===== src/rtl/keyword_vote_filter_if.sv =====
`default_nettype none
// ----------------------------------------------------------------------------
// Module      : keyword_vote_filter_if
// Description : Bundles the classifier input handshake, the detection event
//               port and the status counters of keyword_vote_filter.
//               The master side drives frames and accepts events; the slave
//               side is the filter.
// Revision    : 1.0 - initial release
// ----------------------------------------------------------------------------
interface keyword_vote_filter_if #(
  parameter int KW_WIDTH = 4
);
  logic                kin_valid;
  logic                kin_ready;
  logic [KW_WIDTH-1:0] kin_keyword;
  logic                det_valid;
  logic                det_ready;
  logic [KW_WIDTH-1:0] det_keyword;
  logic [7:0]          det_count;
  logic [15:0]         frame_count;

  modport master (
    output kin_valid, kin_keyword, det_ready,
    input  kin_ready, det_valid, det_keyword, det_count, frame_count
  );

  modport slave (
    input  kin_valid, kin_keyword, det_ready,
    output kin_ready, det_valid, det_keyword, det_count, frame_count
  );
endinterface
`default_nettype wire


===== src/rtl/keyword_vote_filter.sv =====
`default_nettype none
// ----------------------------------------------------------------------------
// Module      : keyword_vote_filter
// Description : Run-length voting on the per-frame keyword stream. An event is
//               raised after THRESHOLD consecutive identical non-silence
//               frames, held on a single-entry valid/ready port, and followed
//               by a holdoff window of HOLDOFF discarded frames.
// Revision    : 1.0 - initial release
// ----------------------------------------------------------------------------
module keyword_vote_filter #(
  parameter int KW_WIDTH      = 4,
  parameter int THRESHOLD     = 3,
  parameter int HOLDOFF       = 8,
  parameter int SILENCE_CLASS = 0
) (
  input  wire logic           clk,
  input  wire logic           rst_n,
  keyword_vote_filter_if.slave kw_bus
);

  localparam int RUN_W  = $clog2(THRESHOLD + 1);
  localparam int HOLD_W = (HOLDOFF > 0) ? $clog2(HOLDOFF + 1) : 1;

  localparam logic [RUN_W-1:0]    RUN_MAX   = RUN_W'(THRESHOLD);
  localparam logic [RUN_W-1:0]    RUN_ONE   = RUN_W'(1);
  localparam logic [HOLD_W-1:0]   HOLD_INIT = HOLD_W'(HOLDOFF);
  localparam logic [HOLD_W-1:0]   HOLD_ONE  = HOLD_W'(1);
  localparam logic [KW_WIDTH-1:0] SIL_KW    = KW_WIDTH'(SILENCE_CLASS);

  typedef enum logic [1:0] {
    ST_ACCUM   = 2'd0,
    ST_EMIT    = 2'd1,
    ST_HOLDOFF = 2'd2
  } state_t;

  state_t              state_q,       state_d;
  logic [RUN_W-1:0]    run_cnt_q,     run_cnt_d;
  logic [KW_WIDTH-1:0] last_kw_q,     last_kw_d;
  logic                last_valid_q,  last_valid_d;
  logic [HOLD_W-1:0]   hold_cnt_q,    hold_cnt_d;
  logic                det_valid_q,   det_valid_d;
  logic [KW_WIDTH-1:0] det_kw_q,      det_kw_d;
  logic [7:0]          det_count_q,   det_count_d;
  logic [15:0]         frame_count_q, frame_count_d;

  logic                in_xfer;
  logic                out_xfer;
  logic [RUN_W-1:0]    run_next;

  // Input is only stalled while an event waits for the consumer, which keeps
  // input and output transfers mutually exclusive.
  assign kw_bus.kin_ready   = (state_q != ST_EMIT);
  assign kw_bus.det_valid   = det_valid_q;
  assign kw_bus.det_keyword = det_kw_q;
  assign kw_bus.det_count   = det_count_q;
  assign kw_bus.frame_count = frame_count_q;

  assign in_xfer  = kw_bus.kin_valid & kw_bus.kin_ready;
  assign out_xfer = det_valid_q & kw_bus.det_ready;

  // Next-state logic for the voting FSM, run history, event slot and counters.
  always_comb begin
    state_d       = state_q;
    run_cnt_d     = run_cnt_q;
    last_kw_d     = last_kw_q;
    last_valid_d  = last_valid_q;
    hold_cnt_d    = hold_cnt_q;
    det_valid_d   = det_valid_q;
    det_kw_d      = det_kw_q;
    det_count_d   = det_count_q;
    frame_count_d = frame_count_q;
    run_next      = run_cnt_q;

    if (in_xfer) begin
      frame_count_d = frame_count_q + 16'd1;
    end

    case (state_q)
      ST_ACCUM: begin
        if (in_xfer) begin
          if (last_valid_q && (kw_bus.kin_keyword == last_kw_q)) begin
            // A silence run may sit at the ceiling indefinitely.
            run_next = (run_cnt_q < RUN_MAX) ? run_cnt_q + RUN_ONE : run_cnt_q;
          end else begin
            run_next     = RUN_ONE;
            last_kw_d    = kw_bus.kin_keyword;
            last_valid_d = 1'b1;
          end
          run_cnt_d = run_next;
          if ((run_next == RUN_MAX) && (kw_bus.kin_keyword != SIL_KW)) begin
            det_valid_d = 1'b1;
            det_kw_d    = kw_bus.kin_keyword;
            state_d     = ST_EMIT;
          end
        end
      end

      ST_EMIT: begin
        if (out_xfer) begin
          det_valid_d  = 1'b0;
          det_count_d  = (det_count_q != 8'hFF) ? det_count_q + 8'd1 : det_count_q;
          run_cnt_d    = '0;
          last_valid_d = 1'b0;
          if (HOLD_INIT == '0) begin
            state_d = ST_ACCUM;
          end else begin
            state_d    = ST_HOLDOFF;
            hold_cnt_d = HOLD_INIT;
          end
        end
      end

      ST_HOLDOFF: begin
        if (in_xfer) begin
          hold_cnt_d = hold_cnt_q - HOLD_ONE;
          if (hold_cnt_q == HOLD_ONE) begin
            state_d = ST_ACCUM;
          end
        end
      end

      default: begin
        state_d = ST_ACCUM;
      end
    endcase
  end

  // State register; reset drops any pending event and clears all history.
  always_ff @(posedge clk or negedge rst_n) begin
    if (!rst_n) begin
      state_q       <= ST_ACCUM;
      run_cnt_q     <= '0;
      last_kw_q     <= '0;
      last_valid_q  <= 1'b0;
      hold_cnt_q    <= '0;
      det_valid_q   <= 1'b0;
      det_kw_q      <= '0;
      det_count_q   <= '0;
      frame_count_q <= '0;
    end else begin
      state_q       <= state_d;
      run_cnt_q     <= run_cnt_d;
      last_kw_q     <= last_kw_d;
      last_valid_q  <= last_valid_d;
      hold_cnt_q    <= hold_cnt_d;
      det_valid_q   <= det_valid_d;
      det_kw_q      <= det_kw_d;
      det_count_q   <= det_count_d;
      frame_count_q <= frame_count_d;
    end
  end

endmodule
`default_nettype wire


===== src/flat_wrapper.sv =====
// flat-port wrapper written by rule: the top's interface ports become plain ports
module keyword_vote_filter_flat 
#(
  parameter int KW_WIDTH      = 4,
  parameter int THRESHOLD     = 3,
  parameter int HOLDOFF       = 8,
  parameter int SILENCE_CLASS = 0
)
  (clk, rst_n, kw_bus_kin_valid, kw_bus_kin_keyword, kw_bus_det_ready, kw_bus_kin_ready, kw_bus_det_valid, kw_bus_det_keyword, kw_bus_det_count, kw_bus_frame_count);
  keyword_vote_filter_if #(.KW_WIDTH(KW_WIDTH)) kw_bus_i ();
  input  wire logic clk;
  input  wire logic rst_n;
  input wire logic [$bits(kw_bus_i.kin_valid)-1:0] kw_bus_kin_valid;
  input wire logic [$bits(kw_bus_i.kin_keyword)-1:0] kw_bus_kin_keyword;
  input wire logic [$bits(kw_bus_i.det_ready)-1:0] kw_bus_det_ready;
  output wire logic [$bits(kw_bus_i.kin_ready)-1:0] kw_bus_kin_ready;
  output wire logic [$bits(kw_bus_i.det_valid)-1:0] kw_bus_det_valid;
  output wire logic [$bits(kw_bus_i.det_keyword)-1:0] kw_bus_det_keyword;
  output wire logic [$bits(kw_bus_i.det_count)-1:0] kw_bus_det_count;
  output wire logic [$bits(kw_bus_i.frame_count)-1:0] kw_bus_frame_count;
  assign kw_bus_i.kin_valid = kw_bus_kin_valid;
  assign kw_bus_i.kin_keyword = kw_bus_kin_keyword;
  assign kw_bus_i.det_ready = kw_bus_det_ready;
  assign kw_bus_kin_ready = kw_bus_i.kin_ready;
  assign kw_bus_det_valid = kw_bus_i.det_valid;
  assign kw_bus_det_keyword = kw_bus_i.det_keyword;
  assign kw_bus_det_count = kw_bus_i.det_count;
  assign kw_bus_frame_count = kw_bus_i.frame_count;
  keyword_vote_filter #(.KW_WIDTH(KW_WIDTH), .THRESHOLD(THRESHOLD), .HOLDOFF(HOLDOFF), .SILENCE_CLASS(SILENCE_CLASS)) u_core (.clk(clk), .rst_n(rst_n), .kw_bus(kw_bus_i));
endmodule

===== config.mk =====
export PLATFORM = asap7
export DESIGN_NAME = keyword_vote_filter_flat
export DESIGN_NICKNAME = d
export VERILOG_FILES = /design/src/rtl/keyword_vote_filter_if.sv /design/src/rtl/keyword_vote_filter.sv /design/src/flat_wrapper.sv
export SDC_FILE = /design/constraint.sdc
export NUM_CORES = 1
export LEC_CHECK = 0
export CORE_MARGIN = 0.5
export CORE_UTILIZATION = 45
export CORNER = BC
export CTS_CLUSTER_DIAMETER = 10
export DETAILED_ROUTE_END_ITERATION = 6
export DONT_BUFFER_PORTS = 1
export SLEW_MARGIN = 20
export SYNTH_ARGS = -nofsm -noshare
export SYNTH_HDL_FRONTEND = slang
export SYNTH_SLANG_ARGS = --single-unit

===== constraint.sdc =====
# times in ps, capacitances in fF
create_clock -name clk -period 180 [get_ports clk]
set_input_delay 18 -clock clk [delete_from_list [all_inputs] [get_ports clk]]
set_output_delay 18 -clock clk [all_outputs]
set_load 2 [all_outputs]

==> After elaboration in Yosys (flattened, before gate mapping) <==
Cells that the tools add are included.
{ "word_totals": {"regBits": 42, "output_inout_bits": 30, "elab_cells": 67} }
{ "classes": {"add_sub_neg": 4, "order_cmp": 1, "n_eq_ne": 13, "mux": 23, "bitwise": 3, "n_reduce_logical": 14} }
{ "ops": {"columns": ["operator", "n"], "rows": [
  ["two-way mux 2 bit", 11],
  ["adder 16 x 1 -> 16 bit (second input constant)", 1],
  ["AND reduction 3 bit", 5],
  ["inequality test 2 x 1 -> 1 bit (second input constant)", 6],
  ["adder 8 x 1 -> 8 bit (second input constant)", 1],
  ["two-way mux 4 bit", 2],
  ["inequality test 8 bit (second input constant)", 1],
  ["one-hot mux 4 bit (2 select lines)", 1],
  ["AND reduction 4 bit", 2],
  ["one-hot mux 2 bit (3 select lines)", 1],
  ["two-way mux 1 bit", 5],
  ["AND reduction 5 bit", 1],
  ["equality test 2 bit (second input constant)", 2],
  ["equality test 4 x 1 -> 1 bit (second input constant)", 1],
  ["equality test 4 bit", 1],
  ["one-hot mux 1 bit (2 select lines)", 2],
  ["one-hot mux 2 bit (2 select lines)", 1],
  ["nonzero test 2 bit", 2],
  ["nonzero test 4 bit", 1],
  ["subtractor 4 x 1 -> 4 bit (second input constant)", 1],
  ["adder 2 x 1 -> 2 bit (second input constant)", 1],
  ["bitwise AND 1 bit", 2],
  ["equality test 2 x 1 -> 1 bit (second input constant)", 1],
  ["logical AND 1 bit", 2],
  ["4 further kinds", 4]
]} }

==> Longest topological paths before layout <==
Gate-level depths: netlist of run 1.
{ "logic_depth": {"word_depth": 10, "depth_mapped": 7, "depth_no_buf": 5} }

==> Least setup slack after synthesis of run 1 <==
Ideal clock, no wire load.
{ "synth_path": {"kind": "reg2reg", "startpoint": "reg u_core.last_kw_q[3]", "endpoint": "reg u_core.det_kw_q[0] (netlist: u_core.kw_bus.det_keyword[0])", "setup_time_ps": 14.6, "t_arrival_ps": 171.3, "required_time_ps": 165.4, "setup_slack_ps": -6.0, "stages_incl_launch_ff": 7, "n_path_buf": 1, "path_cell_list": "DFFASRHQNx1 > XNOR2x2 > OR4x1 > OR5x1 > BUFx6f > NAND2x1 > OA21x2"} }
{ "synth_between": {"elab_chain_len": 8} }
{ "synth_rtl": {"columns": ["element", "line", "source"], "rows": [
  ["start: declaration", "keyword_vote_filter.sv:38", "logic [KW_WIDTH-1:0] last_kw_q, last_kw_d;"],
  ["start signal: assignment", "keyword_vote_filter.sv:143", "last_kw_q <= last_kw_d;"],
  ["equality test 4 bit", "keyword_vote_filter.sv:81", "if (last_valid_q && (kw_bus.kin_keyword == last_kw_q)) begin"],
  ["logical AND 1 bit", "keyword_vote_filter.sv:81", null],
  ["two-way mux 2 bit", "keyword_vote_filter.sv:81", null],
  ["two-way mux 2 bit", "keyword_vote_filter.sv:80", "if (in_xfer) begin"],
  ["two-way mux 2 bit", "keyword_vote_filter.sv:78", "case (state_q)"],
  ["equality test 2 bit", "keyword_vote_filter.sv:90", "if ((run_next == RUN_MAX) && (kw_bus.kin_keyword != SIL_KW)) begin"],
  ["logical AND 1 bit", "keyword_vote_filter.sv:90", null],
  ["AND reduction 3 bit (no source line)", null, null],
  ["end signal: assignment", "keyword_vote_filter.sv:147", "det_kw_q <= det_kw_d;"],
  ["end: declaration", "keyword_vote_filter.sv:42", "logic [KW_WIDTH-1:0] det_kw_q, det_kw_d;"]
]} }
Every way passes these cells. The select of a mux whose other input is x is not followed.
A chain may end at the register's enable or synchronous reset.

==> Worst setup path in the final report of run 1 <==
{ "layout_path": {"startpoint": "reg u_core.last_kw_q[3]", "endpoint": "reg u_core.det_kw_q[1] (netlist: u_core.kw_bus.det_keyword[1])"} }
The elaborated chain is that of the path after synthesis.

==> metrics.txt, run 1 <==
status finished, violations left; failing checks negative hold slack, negative setup slack; Chip Height just over 9 um; Skew-Pair Late Insertion Delay 41 ps; Seq/Total Area, Yosys 0.519; number of I/O pins 38; Core Region around 66 um2; worst reg2reg path endpoint u_core.kw_bus.det_keyword[1]$_DFFE_PN0P_; Critical Path Max Stage Delay 48 ps; GRT Resource Usage Total 0.0759; Cell variety after synth 27; Worst Setup EP u_core.kw_bus.det_keyword[1]$_DFFE_PN0P_; worst r2r path cells 5; total negative slack -49.7 ps; diodes inserted 0; VDD IR max just under 6 mV; mapped cell area 30.7 um2; FF-to-FF Start u_core.last_kw_q[3]$_DFFE_PN0P_; clock tree buffer depth 2; final core utilization 0.584; die area 85.7 um2; CP endpoint kind register; CTS tree done; syn avg cell area between 0.15 and 0.2 um2; vias in the first global route 1877; wire per inst 1.41 um; Nets 303; Yosys top cell area share 0.519; GP Congestion 0.513; final hold slack -1.50 ps; initial DRC count 28; Slew HR 0.578; Starting Density 0.462; Startpoint Class register; switching part of the total 0.359; logic gate share of total power 0.455; Sequential Power Share 0.424; switching pwr 0.510 mW; placed cell areas around 37 um2; std cell rows 30; Detail Placement HPWL 366 um; largest cells by area after synthesis DFFASRHQNx1, XNOR2x2, INVx1; pwr dens 36500 mW/mm2; total number of vias 2013; cell internal pwr 0.908 mW; Worst Setup SP u_core.last_kw_q[3]$_DFFE_PN0P_; Max Slew Vio Count 0; final hold violation count 8; clock root buffer master BUFx2; Clk network pwr share 0.121; R2R Setup Slk -9 ps; first-pass iteration count of the detailed router 2; Leak Pwr 21.1 nW; first-pass GRT wire length approximately 830 um; min Tclk post-route ~190 ps; vias per inst 5.65; CTS H-tree lvls 2; worst hold path class in2async; CP Max Fanout 6; kind of critical path reg2reg; Clock Skew 3.69 ps; Setup WS pre-CTS -8.50 ps; Slowest-stage cell, CP DFFASRHQNx1; final wirelength 503 um; setup ws final -8.71 ps; unrepaired setup endpoints after global routing yes; Synth Instances 199; cell taking the most area after synthesis DFFASRHQNx1; share of layout cells above drive strength 1 0.358; largest net degree at the start of global routing 43; Max Cap Viol 0; die width 9.26 um; CTS Sinks 42; global route overflow 0; P&R area growth vs syn 26.5%; design area 38.8 um2; Yosys warnings 1; Tcrit/Tclk final 1.05; worst-margin pin slew 135 ps; CTS buffer count 5; fmax roughly 5.3 GHz; DRC 0; setup violators final 10; Worst-path clk slew approximately 29 ps; WP data required 208 ps; IO Port Bufs 0; Worst Path Arrival 217 ps; cells along the critical path XNOR2x2 -> OR4x1 -> OR5x2 -> NAND2x1 -> OA21x2; Post-DRT Antenna Nets 0; Synth Register Bits 42
cells in the mapped netlist:
master,n
AND4x1,2
OR4x1,11
INVx3,1
OAI21x1,8
XOR2x2,1
DFFASRHQNx1,42
INVx2,1
AOI22x1,1
INVx1,36
AOI21x1,2
OA21x2,8
AO21x1,10
AND2x4,1
NAND2x1,11
OR3x1,12
XNOR2x1,6
AND2x2,8
AO211x2,1
OA211x2,2
XNOR2x2,13
OR2x2,4
AND3x1,4
TIEHIx1,1
BUFx6f,4
NOR2x1,7
OR5x1,1
BUFx2,1
state kept, by name (all words and copies together), names as in the netlist:
name / count
u_core.hold_cnt_q: 4
u_core.kw_bus.det_count: 8
u_core.state_q: 2
u_core.run_cnt_q: 2
u_core.kw_bus.det_valid: 1
u_core.last_kw_q: 4
u_core.kw_bus.frame_count: 16
u_core.last_valid_q: 1
u_core.kw_bus.det_keyword: 4
worst min-delay path by stage:
stage           from                                     end  slack [ps]
2_1_floorplan  rst_n        u_core.hold_cnt_q[0]$_DFFE_PN0P_           1
3_3_place_gp   rst_n  u_core.kw_bus.det_count[7]$_DFFE_PN0P_           2
3_5_place_dp   rst_n  u_core.kw_bus.det_count[7]$_DFFE_PN0P_           2
4_1_cts        rst_n  u_core.kw_bus.det_count[5]$_DFFE_PN0P_        0.03
5_1_grt        rst_n  u_core.kw_bus.det_count[7]$_DFFE_PN0P_         0.7
6_report       rst_n  u_core.kw_bus.det_count[5]$_DFFE_PN0P_          -2
kinds of logic (layout without fill, tap and decap cells):
group | after synthesis | count (layout) | share of synthesized area
flops | 42 | 42 | 0.519
simple gates | 61 | 61 | 0.183
other cells | 1 | 42 | 0.00142
xor+xnor | 20 | 20 | 0.107
compound gates | 32 | 32 | 0.113
buf+inv | 43 | 99 | 0.0769
final cells by class:
cell class | count | area (um2)
Fill cell | 390 | 27.6
Sequential cell | 42 | 15.9
Clock buffer | 6 | 0.437
Multi-Input combinational cell | 113 | 12.5
Inverter | 38 | 1.72
Tap cell | 60 | 1.75
Clock inverter | 2 | 0.160
Tie cell | 42 | 1.84
Timing Repair Buffer | 53 | 4.48
through the flow:
step	total power [mW]	cells
5_1_grt	1.47	356
3_5_place_dp	1.23	331
6_report	1.42	356
4_1_cts	1.42	355
2_1_floorplan	1.08	240
3_3_place_gp	1.22	331
placed cells by master (no fill, tap or decap), types with 2 or more instances in the layout:
master	count
AND3x1	3
AOI21x1	2
OR3x1	12
NAND2x1	11
OR4x1	10
DFFASRHQNx1	42
INVx1	35
NOR2x1	7
OR2x2	4
INVx3	2
AO21x1	10
XNOR2x1	6
XNOR2x2	13
AND2x2	8
OAI21x1	8
OA211x2	2
BUFx3	37
TIEHIx1	42
INVx2	2
BUFx2	21
OA21x2	8
worst max-delay path, delay by kind of cell (launching register included):
kind | cells | cell delay (ps)
flops | 1 | 48
compound gates | 1 | 17
simple gates | 3 | 83
xor+xnor | 1 | 27
power by group through the flow:
stage / combinational (mW) / clock [mW] / sequential, mW
2_1_floorplan: 0.455 / 0 / 0.622
3_3_place_gp: 0.611 / 0 / 0.610
3_5_place_dp: 0.616 / 0 / 0.610
4_1_cts: 0.647 / 0.174 / 0.601
5_1_grt: 0.673 / 0.184 / 0.610
6_report: 0.646 / 0.171 / 0.601
repair_timing:
action,4_1_cts,5_1_grt
pin swaps,4,3
hold buffers,15,0
setup endpoints to repair,13,15
gates resized for setup,2,1
setup buffers,1,1
hold endpoints to repair,54,0
layer usage:
layer	part of all wire	wire length [um]	vias up	global-route usage
M4	0.066	33	31	0.0256
M6	0	0	0	0
M3	0.48	243	88	0.149
M7	0	0	-	0
M5	0.050	25	0	0.0286
M2	0.40	200	1122	0.171
M1	-	-	772	-
Power figures use the tool's default switching activity.
==> run 2: changes to the inputs <==
--- a/config.mk
+++ b/config.mk
@@ -11,4 +11,6 @@
 export CTS_CLUSTER_DIAMETER = 10
+export CTS_CLUSTER_SIZE = 14
 export DETAILED_ROUTE_END_ITERATION = 6
 export DONT_BUFFER_PORTS = 1
+export PLACE_DENSITY_LB_ADDON = 0.05
 export SLEW_MARGIN = 20
--- a/constraint.sdc
+++ b/constraint.sdc
@@ -4,2 +4,2 @@
 set_output_delay 18 -clock clk [all_outputs]
-set_load 2 [all_outputs]
+set_load 0.5 [all_outputs]
==> run 2 against run 1 <==
Against the previous run: the run still ends with negative hold slack, negative setup slack unresolved; sequential power about the same; critical path depth is the same; critical endpoint unchanged; worst hold slack gained 1.0 ps; cell area up 0.45%; sequential share of layout area shrank 0.18 points; global-route usage is 0.22 points higher; register-to-register slack is essentially flat; flip-flop and latch count did not move; largest power group unchanged; first-iteration DRC count shrank 14%; clock skew grew 0.33 ps; combinational power down 7.3%.
==> metrics.txt, run 2 (synthesis gave the netlist of run 1 again) <==
status finished, violations left; failing checks negative hold slack, negative setup slack; Nets between 300 and 400; wire per inst 1.44 um; Leak Pwr 21.2 nW; placed cell count roughly 330; std cell rows 30; number of I/O pins 38; largest net degree at the start of global routing 43; cell internal pwr 0.955 mW; CTS Sinks 42; clock tree buffer depth 2; min Tclk post-route approximately 190 ps; clock root buffer master BUFx2; CTS tree done; pwr dens about 36000 mW/mm2; CTS buffer count 5; Largest register FFs 16; unrepaired setup endpoints after global routing yes; Clock Skew approximately 4 ps; final wirelength 512 um; CP Max Fanout 7; Detail Placement HPWL 369 um; design area 39.0 um2; non-filler cells, final roughly 360; CTS H-tree lvls 2; Sequential Power Share 0.421; Skew-Pair Late Insertion Delay 40 ps; WP data required 208 ps; die width 9.26 um; share of layout cells above drive strength 1 0.355; GP Congestion approximately 0.5; Starting Density 0.462; M4 wire len 38 um; Tcrit/Tclk final 1.06; Total Power 1.42 mW; placed cell areas 36.9 um2; final hold violation count 5; IO Port Bufs 0; worst hold path class in2async; Max Cap Viol 0; final hold slack -0.497 ps; vias per inst roughly 5.8; first-pass iteration count of the detailed router 2; Chip Height 9.26 um; die area 85.7 um2; final core utilization 0.587; Core Region around 66 um2; Max Slew Vio Count 0; total negative slack -53.3 ps; Worst Path Arrival approximately 220 ps; switching part of the total 0.328; DRC 0; switching pwr 0.466 mW; most frequent cells in the layout DFFASRHQNx1, TIEHIx1, BUFx3; vias in the first global route 1943; M3 WL 245 um; setup ws final -9.94 ps; VDD IR max about 6.6 mV; initial DRC count 24; Setup WS pre-CTS -11.2 ps; logic gate share of total power 0.422; P&R area growth vs syn 27.1%; Startpoint Class register; global route overflow 0; DRT M2 WL 207 um; Clk network pwr share 0.157; setup violators final 6; Post-DRT Antenna Nets 0; first-pass GRT wire length 859 um; fmax 5.26 GHz; worst-margin pin slew around 130 ps; GRT Resource Usage Total 0.0781; diodes inserted 0; total number of vias 2069; Worst-path clk slew 29 ps; kind of critical path reg2reg; CP endpoint kind register; Slew HR 0.580
[run 2: cell count changes in the layout (fill, tap and decap cells not counted), sizes merged]
cell  change
INV       -1
BUF       +1
[run 2: what timing repair did]
item                                    CTS  global route
endpoints found under the setup margin   11            13
endpoints found under the hold margin    54             1
resized for setup                         2             0
pin swaps                                 6             6
setup buffers                             0             1
hold buffers                             15             1
[run 2: routing by layer]
| layer | GRT usage | part of all wire | vias up |
|---|---|---|---|
| M7 | 0 | 0 | - |
| M6 | 0 | 0 | 0 |
| M5 | 0.0276 | 0.041 | 0 |
| M4 | 0.0284 | 0.074 | 29 |
| M3 | 0.148 | 0.48 | 95 |
| M2 | 0.182 | 0.40 | 1171 |
| M1 | - | - | 774 |
[run 2: area by class of cell]
cell class | instances | area [um2]
fill | 393 | 27.5
sequential | 42 | 15.9
multi-input combinational | 113 | 12.5
timing repair buffer | 53 | 4.40
tie | 42 | 1.84
tap | 60 | 1.75
inverter | 38 | 1.71
clock buffer | 7 | 0.773
clock inverter | 1 | 0.0875
[run 2: critical path: stages, from the launching register on]
cell	delay, ps
DFFASRHQNx1	48
XNOR2x2	27
OR4x1	25
OR5x2	47
NAND2x1	12
OA21x2	17
[run 2: worst paths after layout]
check                                                      from  slack, ps  cells after the start                                        to
min in group clk                               kw_bus_kin_valid          3                      3  u_core.kw_bus.frame_count[0]$_DFFE_PN0P_
worst min register to register  u_core.run_cnt_q[1]$_DFFE_PN0P_         42                      1           u_core.run_cnt_q[1]$_DFFE_PN0P_
worst max register to register  u_core.last_kw_q[3]$_DFFE_PN0P_        -10                      5  u_core.kw_bus.det_keyword[1]$_DFFE_PN0P_
worst max-delay path            u_core.last_kw_q[3]$_DFFE_PN0P_        -10                      5  u_core.kw_bus.det_keyword[1]$_DFFE_PN0P_
max in group asynchronous                                 rst_n        153                      1  u_core.kw_bus.det_keyword[2]$_DFFE_PN0P_
worst min-delay path                                      rst_n       -0.5                      1    u_core.kw_bus.det_count[4]$_DFFE_PN0P_
[run 2: power groups by stage]
stage / Combinational (mW) / Sequential (mW) / Clock (mW)
final: 0.599 / 0.598 / 0.223
after global routing: 0.628 / 0.607 / 0.236
after CTS: 0.601 / 0.599 / 0.228
after detailed placement: 0.574 / 0.609 / 0
after global placement: 0.571 / 0.608 / 0
after floorplan: 0.412 / 0.622 / 0
